**config.mk**
```make
export PLATFORM = ihp-sg13g2
export DESIGN_NAME = matrix_op_seq
export DESIGN_NICKNAME = d
export VERILOG_FILES = /design/src/rtl/matrix_op_seq.sv
export SDC_FILE = /design/constraint.sdc
export NUM_CORES = 1
export LEC_CHECK = 0
export BUFFER_PORTS_ARGS = -buffer_cell sg13g2_buf_4
export CORE_UTILIZATION = 40
export DETAILED_ROUTE_END_ITERATION = 12
export GPL_TIMING_DRIVEN = 0
export PLACE_DENSITY = 0.6
export SYNTH_ARGS = -nofsm -noshare
export SYNTH_HDL_FRONTEND = slang
export SYNTH_SLANG_ARGS = --single-unit
export TNS_END_PERCENT = 100
```
**constraint.sdc**
```tcl
create_clock -name clk -period 4.6 [get_ports clk]
set_input_delay 0.92 -clock clk [delete_from_list [all_inputs] [get_ports clk]]
set_output_delay 0.92 -clock clk [all_outputs]
set_load 0.05 [all_outputs]
```
**src/rtl/matrix_op_seq.sv**
```systemverilog
// matrix_op_seq
//   Loads one or two SIZE x SIZE operand matrices element by element
//   (row-major), then streams out A+B, A-B or transpose(A), one element
//   per handshake.
//
// Ports
//   clk        single clock, rising edge
//   rst        asynchronous active-high reset
//   start      begin an operation (honoured only in IDLE)
//   op         0 add, 1 subtract, 2 transpose, 3 illegal (sampled with start)
//   in_data    operand element, in_valid / in_ready handshake
//   out_data   result element, out_valid / out_ready handshake (0 when idle)
//   busy       high in every state except IDLE
//   done       one-cycle completion pulse
//   err        one-cycle illegal-op pulse, coincident with done
//
// state  | meaning
// IDLE   | waiting for start
// LOAD_A | accepting operand A elements
// LOAD_B | accepting operand B elements (add/subtract only)
// STREAM | presenting result elements
module matrix_op_seq #(
    parameter int SIZE   = 2,
    parameter int LENGTH = 8
) (
    input  logic              clk,
    input  logic              rst,
    input  logic              start,
    input  logic [1:0]        op,
    input  logic [LENGTH-1:0] in_data,
    input  logic              in_valid,
    output logic              in_ready,
    output logic [LENGTH-1:0] out_data,
    output logic              out_valid,
    input  logic              out_ready,
    output logic              busy,
    output logic              done,
    output logic              err
);

    localparam int N  = SIZE * SIZE;
    localparam int IW = (N > 1) ? $clog2(N) : 1;

    typedef enum logic [1:0] {
        IDLE   = 2'd0,
        LOAD_A = 2'd1,
        LOAD_B = 2'd2,
        STREAM = 2'd3
    } state_t;

    state_t            r_state, w_state_nxt;
    logic [1:0]        r_op,    w_op_nxt;
    logic [IW-1:0]     r_idx,   w_idx_nxt;
    logic [IW-1:0]     r_k,     w_k_nxt;
    logic              r_done,  w_done_nxt;
    logic              r_err,   w_err_nxt;

    logic [LENGTH-1:0] r_a [N];
    logic [LENGTH-1:0] r_b [N];

    logic              w_in_hs;
    logic              w_out_hs;
    logic              w_last_idx;
    logic              w_last_k;
    logic [IW-1:0]     w_t_idx;
    logic [LENGTH-1:0] w_result;

    assign in_ready  = (r_state == LOAD_A) || (r_state == LOAD_B);
    assign out_valid = (r_state == STREAM);
    assign busy      = (r_state != IDLE);
    assign done      = r_done;
    assign err       = r_err;

    assign w_in_hs    = in_valid & in_ready;
    assign w_out_hs   = out_valid & out_ready;
    assign w_last_idx = (r_idx == IW'(N - 1));
    assign w_last_k   = (r_k == IW'(N - 1));

    // Output k (row k/SIZE, col k%SIZE) of the transpose reads A at (col, row).
    assign w_t_idx = IW'((int'(r_k) % SIZE) * SIZE + int'(r_k) / SIZE);

    always_comb begin
        w_result = '0;
        case (r_op)
            2'd0:    w_result = r_a[r_k] + r_b[r_k];
            2'd1:    w_result = r_a[r_k] - r_b[r_k];
            default: w_result = r_a[w_t_idx];
        endcase
    end

    assign out_data = out_valid ? w_result : '0;

    always_comb begin
        w_state_nxt = r_state;
        w_op_nxt    = r_op;
        w_idx_nxt   = r_idx;
        w_k_nxt     = r_k;
        w_done_nxt  = 1'b0;
        w_err_nxt   = 1'b0;
        case (r_state)
            IDLE: begin
                if (start) begin
                    if (op == 2'd3) begin
                        w_done_nxt = 1'b1;
                        w_err_nxt  = 1'b1;
                    end else begin
                        w_op_nxt    = op;
                        w_idx_nxt   = '0;
                        w_k_nxt     = '0;
                        w_state_nxt = LOAD_A;
                    end
                end
            end
            LOAD_A: begin
                if (w_in_hs) begin
                    if (w_last_idx) begin
                        w_idx_nxt   = '0;
                        w_state_nxt = (r_op == 2'd2) ? STREAM : LOAD_B;
                    end else begin
                        w_idx_nxt = r_idx + 1'b1;
                    end
                end
            end
            LOAD_B: begin
                if (w_in_hs) begin
                    if (w_last_idx) begin
                        w_idx_nxt   = '0;
                        w_state_nxt = STREAM;
                    end else begin
                        w_idx_nxt = r_idx + 1'b1;
                    end
                end
            end
            STREAM: begin
                if (w_out_hs) begin
                    if (w_last_k) begin
                        w_k_nxt     = '0;
                        w_done_nxt  = 1'b1;
                        w_state_nxt = IDLE;
                    end else begin
                        w_k_nxt = r_k + 1'b1;
                    end
                end
            end
            default: w_state_nxt = IDLE;
        endcase
    end

    always_ff @(posedge clk or posedge rst) begin
        if (rst) begin
            r_state <= IDLE;
            r_op    <= 2'd0;
            r_idx   <= '0;
            r_k     <= '0;
            r_done  <= 1'b0;
            r_err   <= 1'b0;
        end else begin
            r_state <= w_state_nxt;
            r_op    <= w_op_nxt;
            r_idx   <= w_idx_nxt;
            r_k     <= w_k_nxt;
            r_done  <= w_done_nxt;
            r_err   <= w_err_nxt;
        end
    end

    // Operand storage is deliberately left out of reset.
    always_ff @(posedge clk) begin
        if (w_in_hs) begin
            if (r_state == LOAD_A) begin
                r_a[r_idx] <= in_data;
            end else begin
                r_b[r_idx] <= in_data;
            end
        end
    end

endmodule

```
Yosys cells after proc, flatten, opt, wreduce, memory -nomap -nowiden
Memory sizes are Yosys's and may differ from the RTL's.
Index checks and enable logic that the tools add are counted.
- bits of input ports: 15
- register bits: 10
- memories kept: 2
- memory bits (writable): 64
- output and inout port bits: 13
- memories (memory ; depth ; bits a word ; rd ports ; clocked after Yosys merged registers in ; write ports ; line ; source):
    r_a ; 4 ; 8 ; 2 ; 0 ; 1 ; 58 ; logic [LENGTH-1:0] r_a [N];
    r_b ; 4 ; 8 ; 1 ; 0 ; 1 ; 59 ; logic [LENGTH-1:0] r_b [N];
- mux-type cells: 32
- reduce and logical (&&, ||, !) cells: 11
- equality and inequality tests: 17
- add/subtract/negate cells: 5
- bitwise logic cells: 3
- operator list (operator ; count):
    $mux W2 ; 14
    $pmux W8 S2 ; 1
    $eq A2 B2 Y1 const B ; 6
    $mux W1 ; 12
    $ne A2 B2 Y1 const B ; 6
    $add A8 B8 Y8 ; 1
    $mux W8 ; 1
    $pmux W2 S2 ; 2
    $pmux W2 S4 ; 1
    $reduce_and A4 Y1 ; 2
    $reduce_and A8 Y1 ; 1
    $sub A8 B8 Y8 ; 1
    $ne A2 B1 Y1 const B ; 3
    $reduce_bool A2 Y1 ; 3
    $add A2 B1 Y2 const B ; 2
    $eq A2 B1 Y1 const B ; 2
    $logic_not A2 Y1 ; 2
    $reduce_and A3 Y1 ; 1
    $add A2 B1 Y2 ; 1
    $and A1 B1 Y1 ; 2
    $pmux W1 S2 ; 1
    $reduce_or A2 Y1 ; 1
    $logic_or A1 B1 Y1 ; 1
    $not A1 Y1 ; 1

Logic depth before layout (Yosys ltp)
Gate-level depths: netlist of the first run.
- depth in word-level cells: 5
- depth in mapped cells: 13
- gate-level depth less buffers: 9

Least setup slack after synthesis of the first run
OpenSTA, ideal clock, no wires.
- kind: register to output
- start: register r_k[1]
- end: output out_data[5]
- path buffers: 3
- arrival time: 1.977 ns
- stages on the path, launching flop included: 13
- path slack: 1.703 ns
- cell sequence: dfrbpq_1 buf_16 buf_16 mux4_1 a221oi_1 o21ai_1 and2_1 a221oi_1 buf_2 nor3_1 o21ai_1 xnor2_1 a221oi_1
- cells in the longest elaborated chain, start to end: 4
- elaborated cells on any way between the ends: 7
- those cells by class: add/sub: 3; mux: 2; memory: 2
- RTL lines (element ; line ; source):
    start: declaration ; 54 ; logic [IW-1:0] r_k, w_k_nxt;
    start signal: assignment ; 161 ; r_k <= w_k_nxt;
    $mem_v2 Z4 W8 (tied with other cells) ; -- ;
    $sub A8 B8 Y8 (tied with other cells) ; 86 ; 2'd1: w_result = r_a[r_k] - r_b[r_k];
    $pmux W8 S2 (*) ; 84 ; case (r_op)
    $mux W8 (*) ; 91 ; assign out_data = out_valid ? w_result : '0;
    end: declaration ; 33 ; output logic [LENGTH-1:0] out_data,
Every way passes the cells marked *; elsewhere a longest branch is shown, timed or not.

Final worst setup path of the first run
- start: register r_k[1]
- end: output out_data[6]
The elaborated chain is that of the path after synthesis.

==> metrics.md, run 1 <==
| Metric | Value |
|---|---|
| Status | `finished, violations left` |
| Violated checks | `max-fanout violations` |
| Die W | `175 um` |
| Clock Skews | `0.00709 ns` |
| Fraction of layout cells with a size suffix above 1 | `approximately an eighth` |
| Final setup viols | `0` |
| Post-DP HPWL | `10300 um` |
| Crit Path Max Fanout | `8` |
| Final worst-path cycle share | `80.1%` |
| CP Launch Point | `r_k[1]` |
| Tap cells | `0` |
| Area delta synth->final | `20.4%` |
| First-pass DRT Iterations | `4` |
| Worst setup EP type | `output pin` |
| # rows | `36` |
| RSZ-0062 raised after global routing | `no` |
| Post-synthesis cell count | `363` |
| Buffer count from post-CTS setup fixing | `0` |
| Avg Cell Area, Syn | `21.5 um2` |
| DRT Wirelength | `around 14000 um` |
| Worst skew pair latency | `0.29 ns` |
| Fillers | `1032` |
| Initial antenna violation count | `0` |
| Synthesis Warnings | `1` |
| GP Congestion | `0.465` |
| Tot GR Track Use | `6.62%` |
| Synth cell count leaders | `dfrbpq_1 (74), mux2_1 (65), mux4_1 (23), nor2_1 (22), buf_1 (20)` |
| Number of vias in the routed layout | `between 2k and 3k` |
| Hold Violations, Final | `0` |
| Number of global-route vias before repair | `roughly 3.2k` |
| Post-route minimum period | `between 3 and 4 ns` |
| Iteration-0 DRC Markers | `107` |
| CTS tree | `built` |
| Clock transition at the registers of the reported paths | `0.03 ns` |
| Most used cell along the critical path | `buf_16` |
| Port bufs | `19` |
| Worst Tran Pin Value | `~0.44 ns` |
| Worst hold path class | `flop to flop` |
| WL per Instance | `about 30 um` |
| Post_cts resized | `0` |
| Placed Area | `approximately 8600 um2` |
| Post-route core utilization | `49.5%` |
| Post-synth top area cell | `dfrbpq_1` |
| Metal4 WL post-DR | `439 um` |
| R2R depth | `10` |
| Placeable Area | `18900 um2` |
| Root buffer cell | `buf_8` |
| CP max-delay cell | `mux4_1` |
| Initial Util | `41.2%` |
| DR WL Metal3 | `6760 um` |
| Slew HR | `82.3%` |
| CP Cell Sequence | `buf_16, buf_16, buf_1, mux4_1, nor4_2, nor2_1, xnor2_1, nor2b_1, a21oi_1, and3_2, or4_2, nand3_1, buf_4` |
| H-tree levels | `4` |
| Max-Cap Viols | `0` |
| Largest net degree at the start of global routing | `17` |
| Final instance area | `9390 um2` |
| WHS Endpoint | `r_b[3][0]` |
| CTS Buffer Depth | `2` |
| Die area | `30500 um2` |
| Register area share after synthesis | `46.5%` |
| Vias per cell | `roughly 6` |
| Fin worst setup slack | `0.916 ns` |
| Hold Buf Count CTS | `0` |
| # clock sinks | `between 70 and 80` |
| Synthesized flop and latch total | `74` |
| Residual DRC | `0` |
| Top-area cell type share of the netlist area | `~46%` |
| Mapped cell area | `7800 um2` |
| DP Worst Slack | `about 1.2 ns` |
| Worst path max stage delay | `0.41 ns` |
| HP Start | `r_b[3][0]` |
| TritonCTS Buffers | `17` |
| Hold Crit Depth | `1` |
| Crit path DAT | `2.76 ns` |
| Yosys cell types | `36` |
| Primary FF master, synth | `dfrbpq_1` |
| Crit Path Class | `flop to output pin` |
| Fmax | `0.271 GHz` |
| FF-to-FF setup slack | `2.54 ns` |
| Max-fanout violation count | `1` |
| Sum Neg Setup Slack | `0 ns` |
| Final net count | `489` |
| Vert. Die Dim | `175 um` |
| Diodes inserted | `0` |
| RR Endpoint | `r_state[0]` |
| R2R Path Start | `r_k[0]` |
| ANT nets after route | `0` |
| Top-count cell post-synth | `dfrbpq_1` |
| Metal2 Wirelength | `slightly above 7000 um` |
| Synth area leaders | `dfrbpq_1 (46%), mux2_1 (15%), mux4_1 (11%)` |
| # IOs | `28` |
| Fin. max-slew vios | `0` |
| WP data required | `approximately 3.7 ns` |
| Congestion Overflow GR | `0` |
| First-pass GRT wire length | `22100 um` |
| CP startpoint kind | `flop` |
==> stage by stage <==
stage | hold slack (ns) | std cells
after global routing | 0.326 | 478
final | 0.315 | 478
after CTS | 0.319 | 478
after global placement | 0.309 | 445
after floorplan | 0.299 | 426
after detailed placement | 0.311 | 455
==> placed cells by master (no fill, tap or decap), types with 4 or more instances in the layout <==
cell type  instances
inv_1             16
nand2b_1          10
tiehi             64
dfrbpq_1          74
nor2b_1            6
a21oi_1           13
buf_8              4
xor2_1             4
xnor2_1           15
a21o_1             4
nor3_1             9
nor2_1            22
buf_4             25
buf_16            20
mux4_1            23
nand3_1            8
a221oi_1           5
nand4_1            4
mux2_1            65
o21ai_1           17
buf_1             30
nand2_1           18
==> layout make-up <==
cell class	count	area, um2	share of cell area (%)
tie	64	464	4.95
timing repair buffer	29	348	3.71
buffer	35	503	5.35
clock inverter	6	32.7	0.348
inverter	11	61.7	0.657
multi-input combinational	242	3600	38.4
sequential	74	3630	38.6
clock buffer	17	749	7.98
==> flip-flops by register name (all words and copies together), names as in the netlist <==
name	cells
done	1
err	1
r_a	32
r_b	32
r_idx	2
r_k	2
r_op	2
r_state	2
==> cells by family (layout without fill, tap and decap cells) <==
family                    Yosys count  in the layout  share of synthesized area [%]
other                               1             64                         0.0931
xor gates and xnor gates           19             19                           3.54
and+or+nand+nor                    91             91                           10.4
buffers and inverters              46             98                           7.24
AOI/OAI and AO/OA                  43             43                           5.68
DFF                                74             74                           46.5
muxes                              89             89                           26.6
==> worst max-delay path, delay by kind of cell (launching register included) <==
kind | cells | cell delay, ns
DFF | 1 | 0.22
xor gates and xnor gates | 1 | 0.19
muxes | 1 | 0.41
AOI/OAI and AO/OA | 1 | 0.07
and+or+nand+nor | 6 | 0.93
buffers and inverters | 4 | 0.66
==> routing by layer <==
metal,share of wire [%],up-vias,GRT usage [%]
Metal3,47,42,11.2
Metal5,0,-,0
Metal1,-,1540,-
Metal4,3.1,0,0.193
Metal2,50,1320,15.6
==> how the worst max path moves through the flow <==
stage | slack, ns | end | cells after the start
floorplan | 1.70 | out_data[5] | 12
global placement | 1.67 | out_data[6] | 12
detailed placement | 1.20 | out_data[6] | 13
CTS | 0.87 | out_data[6] | 13
global route | 0.73 | out_data[5] | 14
finish | 0.92 | out_data[6] | 13
Power of run 1 is left out: the tool's default activity adds up to more than one toggle a clock period on the data nets, which glitch-free logic cannot reach.
==> inputs of run 2 (changes only) <==
- ABC_AREA: default -> 1
- PLACE_DENSITY: 0.6 -> 0.63
- clock period: 4.6 -> 3.32 ns (I/O delays scaled with it)
==> run 2 against run 1 <==
The run still ends with max-fanout violations unresolved. Via count up 19%. Synthesized area down 10%. Cell count up 24%. Synthesized cell count up 27%. Die area down 8.4%. Critical path type unchanged. Critical endpoint is now out_data[7].
==> metrics.md, run 2 <==
| Metric | Value |
|---|---|
| Final worst-path cycle share | `93.5%` |
| # IOs | `28` |
| Crit Path Max Fanout | `8` |
| Status | `finished, violations left` |
| GP Congestion | `between 0.4 and 0.5` |
| Hold Buf Count CTS | `0` |
| RR Endpoint | `r_a[1][6]` |
| Iteration-0 DRC Markers | `roughly 220` |
| H-tree levels | `4` |
| TritonCTS Buffers | `17` |
| Yosys cell types | `26` |
| Register area | `~3600 um2` |
| Vias per cell | `just under 6` |
| R2R depth | `8` |
| Root buffer cell | `buf_4` |
| Initial antenna violation count | `0` |
| Synth cell count leaders | `nand2_1 (87), dfrbpq_1 (74), nor2_1 (54), o21ai_1 (47), a21oi_1 (42)` |
| Crit Path Class | `flop to output pin` |
| Top-area cell type share of the netlist area | `51.9%` |
| Die area | `around 28000 um2` |
| Clock transition at the registers of the reported paths | `0.03 ns` |
| Fmax | `0.322 GHz` |
| Violated checks | `max-fanout violations` |
| Clock Skews | `0.00688 ns` |
| Worst skew pair latency | `~0.33 ns` |
| Slew HR | `between 80% and 90%` |
| Register area share after synthesis | `51.9%` |
| Final setup viols | `0` |
| Port bufs | `27` |
| Synthesized flop and latch total | `74` |
| WHS Endpoint | `r_a[3][1]` |
| Commonest non-fill, non-tap cell in the layout | `nand2_1` |
| Diodes inserted | `0` |
| Crit path DAT | `2.44 ns` |
| HP Start | `r_a[3][1]` |
| Post-synthesis cell count | `about 460` |
| Post-synth top area cell | `dfrbpq_1` |
| Commonest non-fill, non-tap cells in the layout | `nand2_1 (87), dfrbpq_1 (74), tiehi (64), nor2_1 (54), o21ai_1 (47)` |
| Post-DP HPWL | `11500 um` |
| Initial Util | `41.3%` |
| Fraction of layout cells with a size suffix above 1 | `between 10% and 20%` |
| FF-to-FF setup slack | `1.77 ns` |
| Avg Cell Area, Syn | `15.1 um2` |
| First-pass GRT wire length | `23100 um` |
| Hold Crit Depth | `2` |
| Largest net degree at the start of global routing | `17` |
| Top-count cell post-synth | `nand2_1` |
| Final net count | `606` |
| Worst Tran Pin Value | `about 0.42 ns` |
| Area of the multi-input gates | `2960 um2` |
| Largest regs | `r_a (32), r_b (32)` |
| CP startpoint kind | `flop` |
| WP data required | `2.66 ns` |
| Synthesis Warnings | `1` |
| Fillers | `a little over 1k` |
| R2R Path Start | `r_state[0]` |
| Residual DRC | `0` |
| Worst setup EP type | `output pin` |
| WL per Instance | `24.5 um` |
| Post-route minimum period | `3.10 ns` |
| Max-Cap Viols | `0` |
| Max-fanout violation count | `1` |
| Number of global-route vias before repair | `3528` |
| Vert. Die Dim | `167 um` |
| Worst hold margin | `0.291 ns` |
| CTS Buffer Depth | `2` |
| ANT nets after route | `0` |
| Placeable Area | `16900 um2` |
| Synth area leaders | `dfrbpq_1 (52%), nand2_1 (9.0%), o21ai_1 (6.1%)` |
| Area delta synth->final | `20.6%` |
| DRT Wirelength | `between 10000 and 15000 um` |
| CTS tree | `built` |
| First-pass DRT Iterations | `5` |
| # rows | `34` |
| Number of vias in the routed layout | `3458` |
| Mapped cell area | `6980 um2` |
| Congestion Overflow GR | `0` |
| Die W | `between 150 and 200 um` |
| Worst hold path class | `flop to flop` |
| Fin. max-slew vios | `0` |
| Tot GR Track Use | `7.38%` |
| Primary FF master, synth | `dfrbpq_1` |
| Hold Violations, Final | `0` |
| # clock sinks | `74` |
| Tap cells | `0` |
-- run 2: metal layers --
layer | track usage [%] | part of all wire [%] | wire, um
Metal2 | 18.9 | 52 | 7550
Metal3 | 11.5 | 44 | 6380
Metal4 | 0.0164 | 4.3 | 625
Metal5 | 0 | 0 | 0
-- run 2: layout make-up --
cell class,instances,area share (%)
Clock inverter,6,0.388
Clock buffer,17,4.66
Multi-Input combinational cell,325,35.1
Buffer,18,1.88
Sequential cell,74,43.1
Tie cell,64,5.52
Inverter,43,2.84
Timing Repair Buffer,48,6.53
-- run 2: kinds of logic after synthesis --
kind of cell    share of synthesized area (%)
other cells                             0.104
xor+xnor                                 3.53
buf+inv                                  5.69
simple gates                             20.4
compound gates                           18.4
flops                                    51.9
-- run 2: through the flow --
| stage | util (%) | TNS, ns | cells | instance area [um2] | worst slack (ns) |
|---|---|---|---|---|---|
| after floorplan | - | 0 | 524 | 7440 | 0.743 |
| after global placement | 46.3 | 0 | 551 | 7830 | 0.694 |
| after CTS | 49.6 | 0 | 592 | 8390 | 0.158 |
| after detailed placement | 47.1 | 0 | 569 | 7960 | 0.523 |
| final | 49.8 | 0 | 595 | 8420 | 0.217 |
| after global routing | 49.8 | -0.00620 | 595 | 8420 | -0.00620 |
-- run 2: worst max-delay path by stage --
stage,startpoint,endpoint,slack [ns],cells past startpoint
after CTS,r_k[1],out_data[7],0.16,15
after floorplan,r_k[1],out_data[6],0.74,17
after detailed placement,r_k[1],out_data[7],0.52,15
final,r_k[1],out_data[7],0.22,21
after global routing,r_k[1],out_data[7],-0.006,16
after global placement,r_k[1],out_data[7],0.69,15
-- run 2: what timing repair did --
action	CTS	global route
endpoints found under the setup margin	0	2
resized for setup	0	3
setup buffers	0	3
-- run 2: critical path, stage by stage (launching register included) --
cell	delay, ns
dfrbpq_1	0.27
inv_2	0.09
nand2_2	0.05
inv_2	0.06
buf_4	0.09
buf_1	0.17
a221oi_1	0.24
nand2_1	0.15
a21oi_2	0.12
o21ai_1	0.10
nand2_1	0.05
nand2_1	0.07
nand2_1	0.05
nand2_2	0.06
nand2_2	0.04
nand2_2	0.06
nand2_2	0.04
nand2_1	0.05
nand2_1	0.04
nand3_1	0.07
a21oi_1	0.09
buf_4	0.15
Power of run 2 is left out for the same reason.
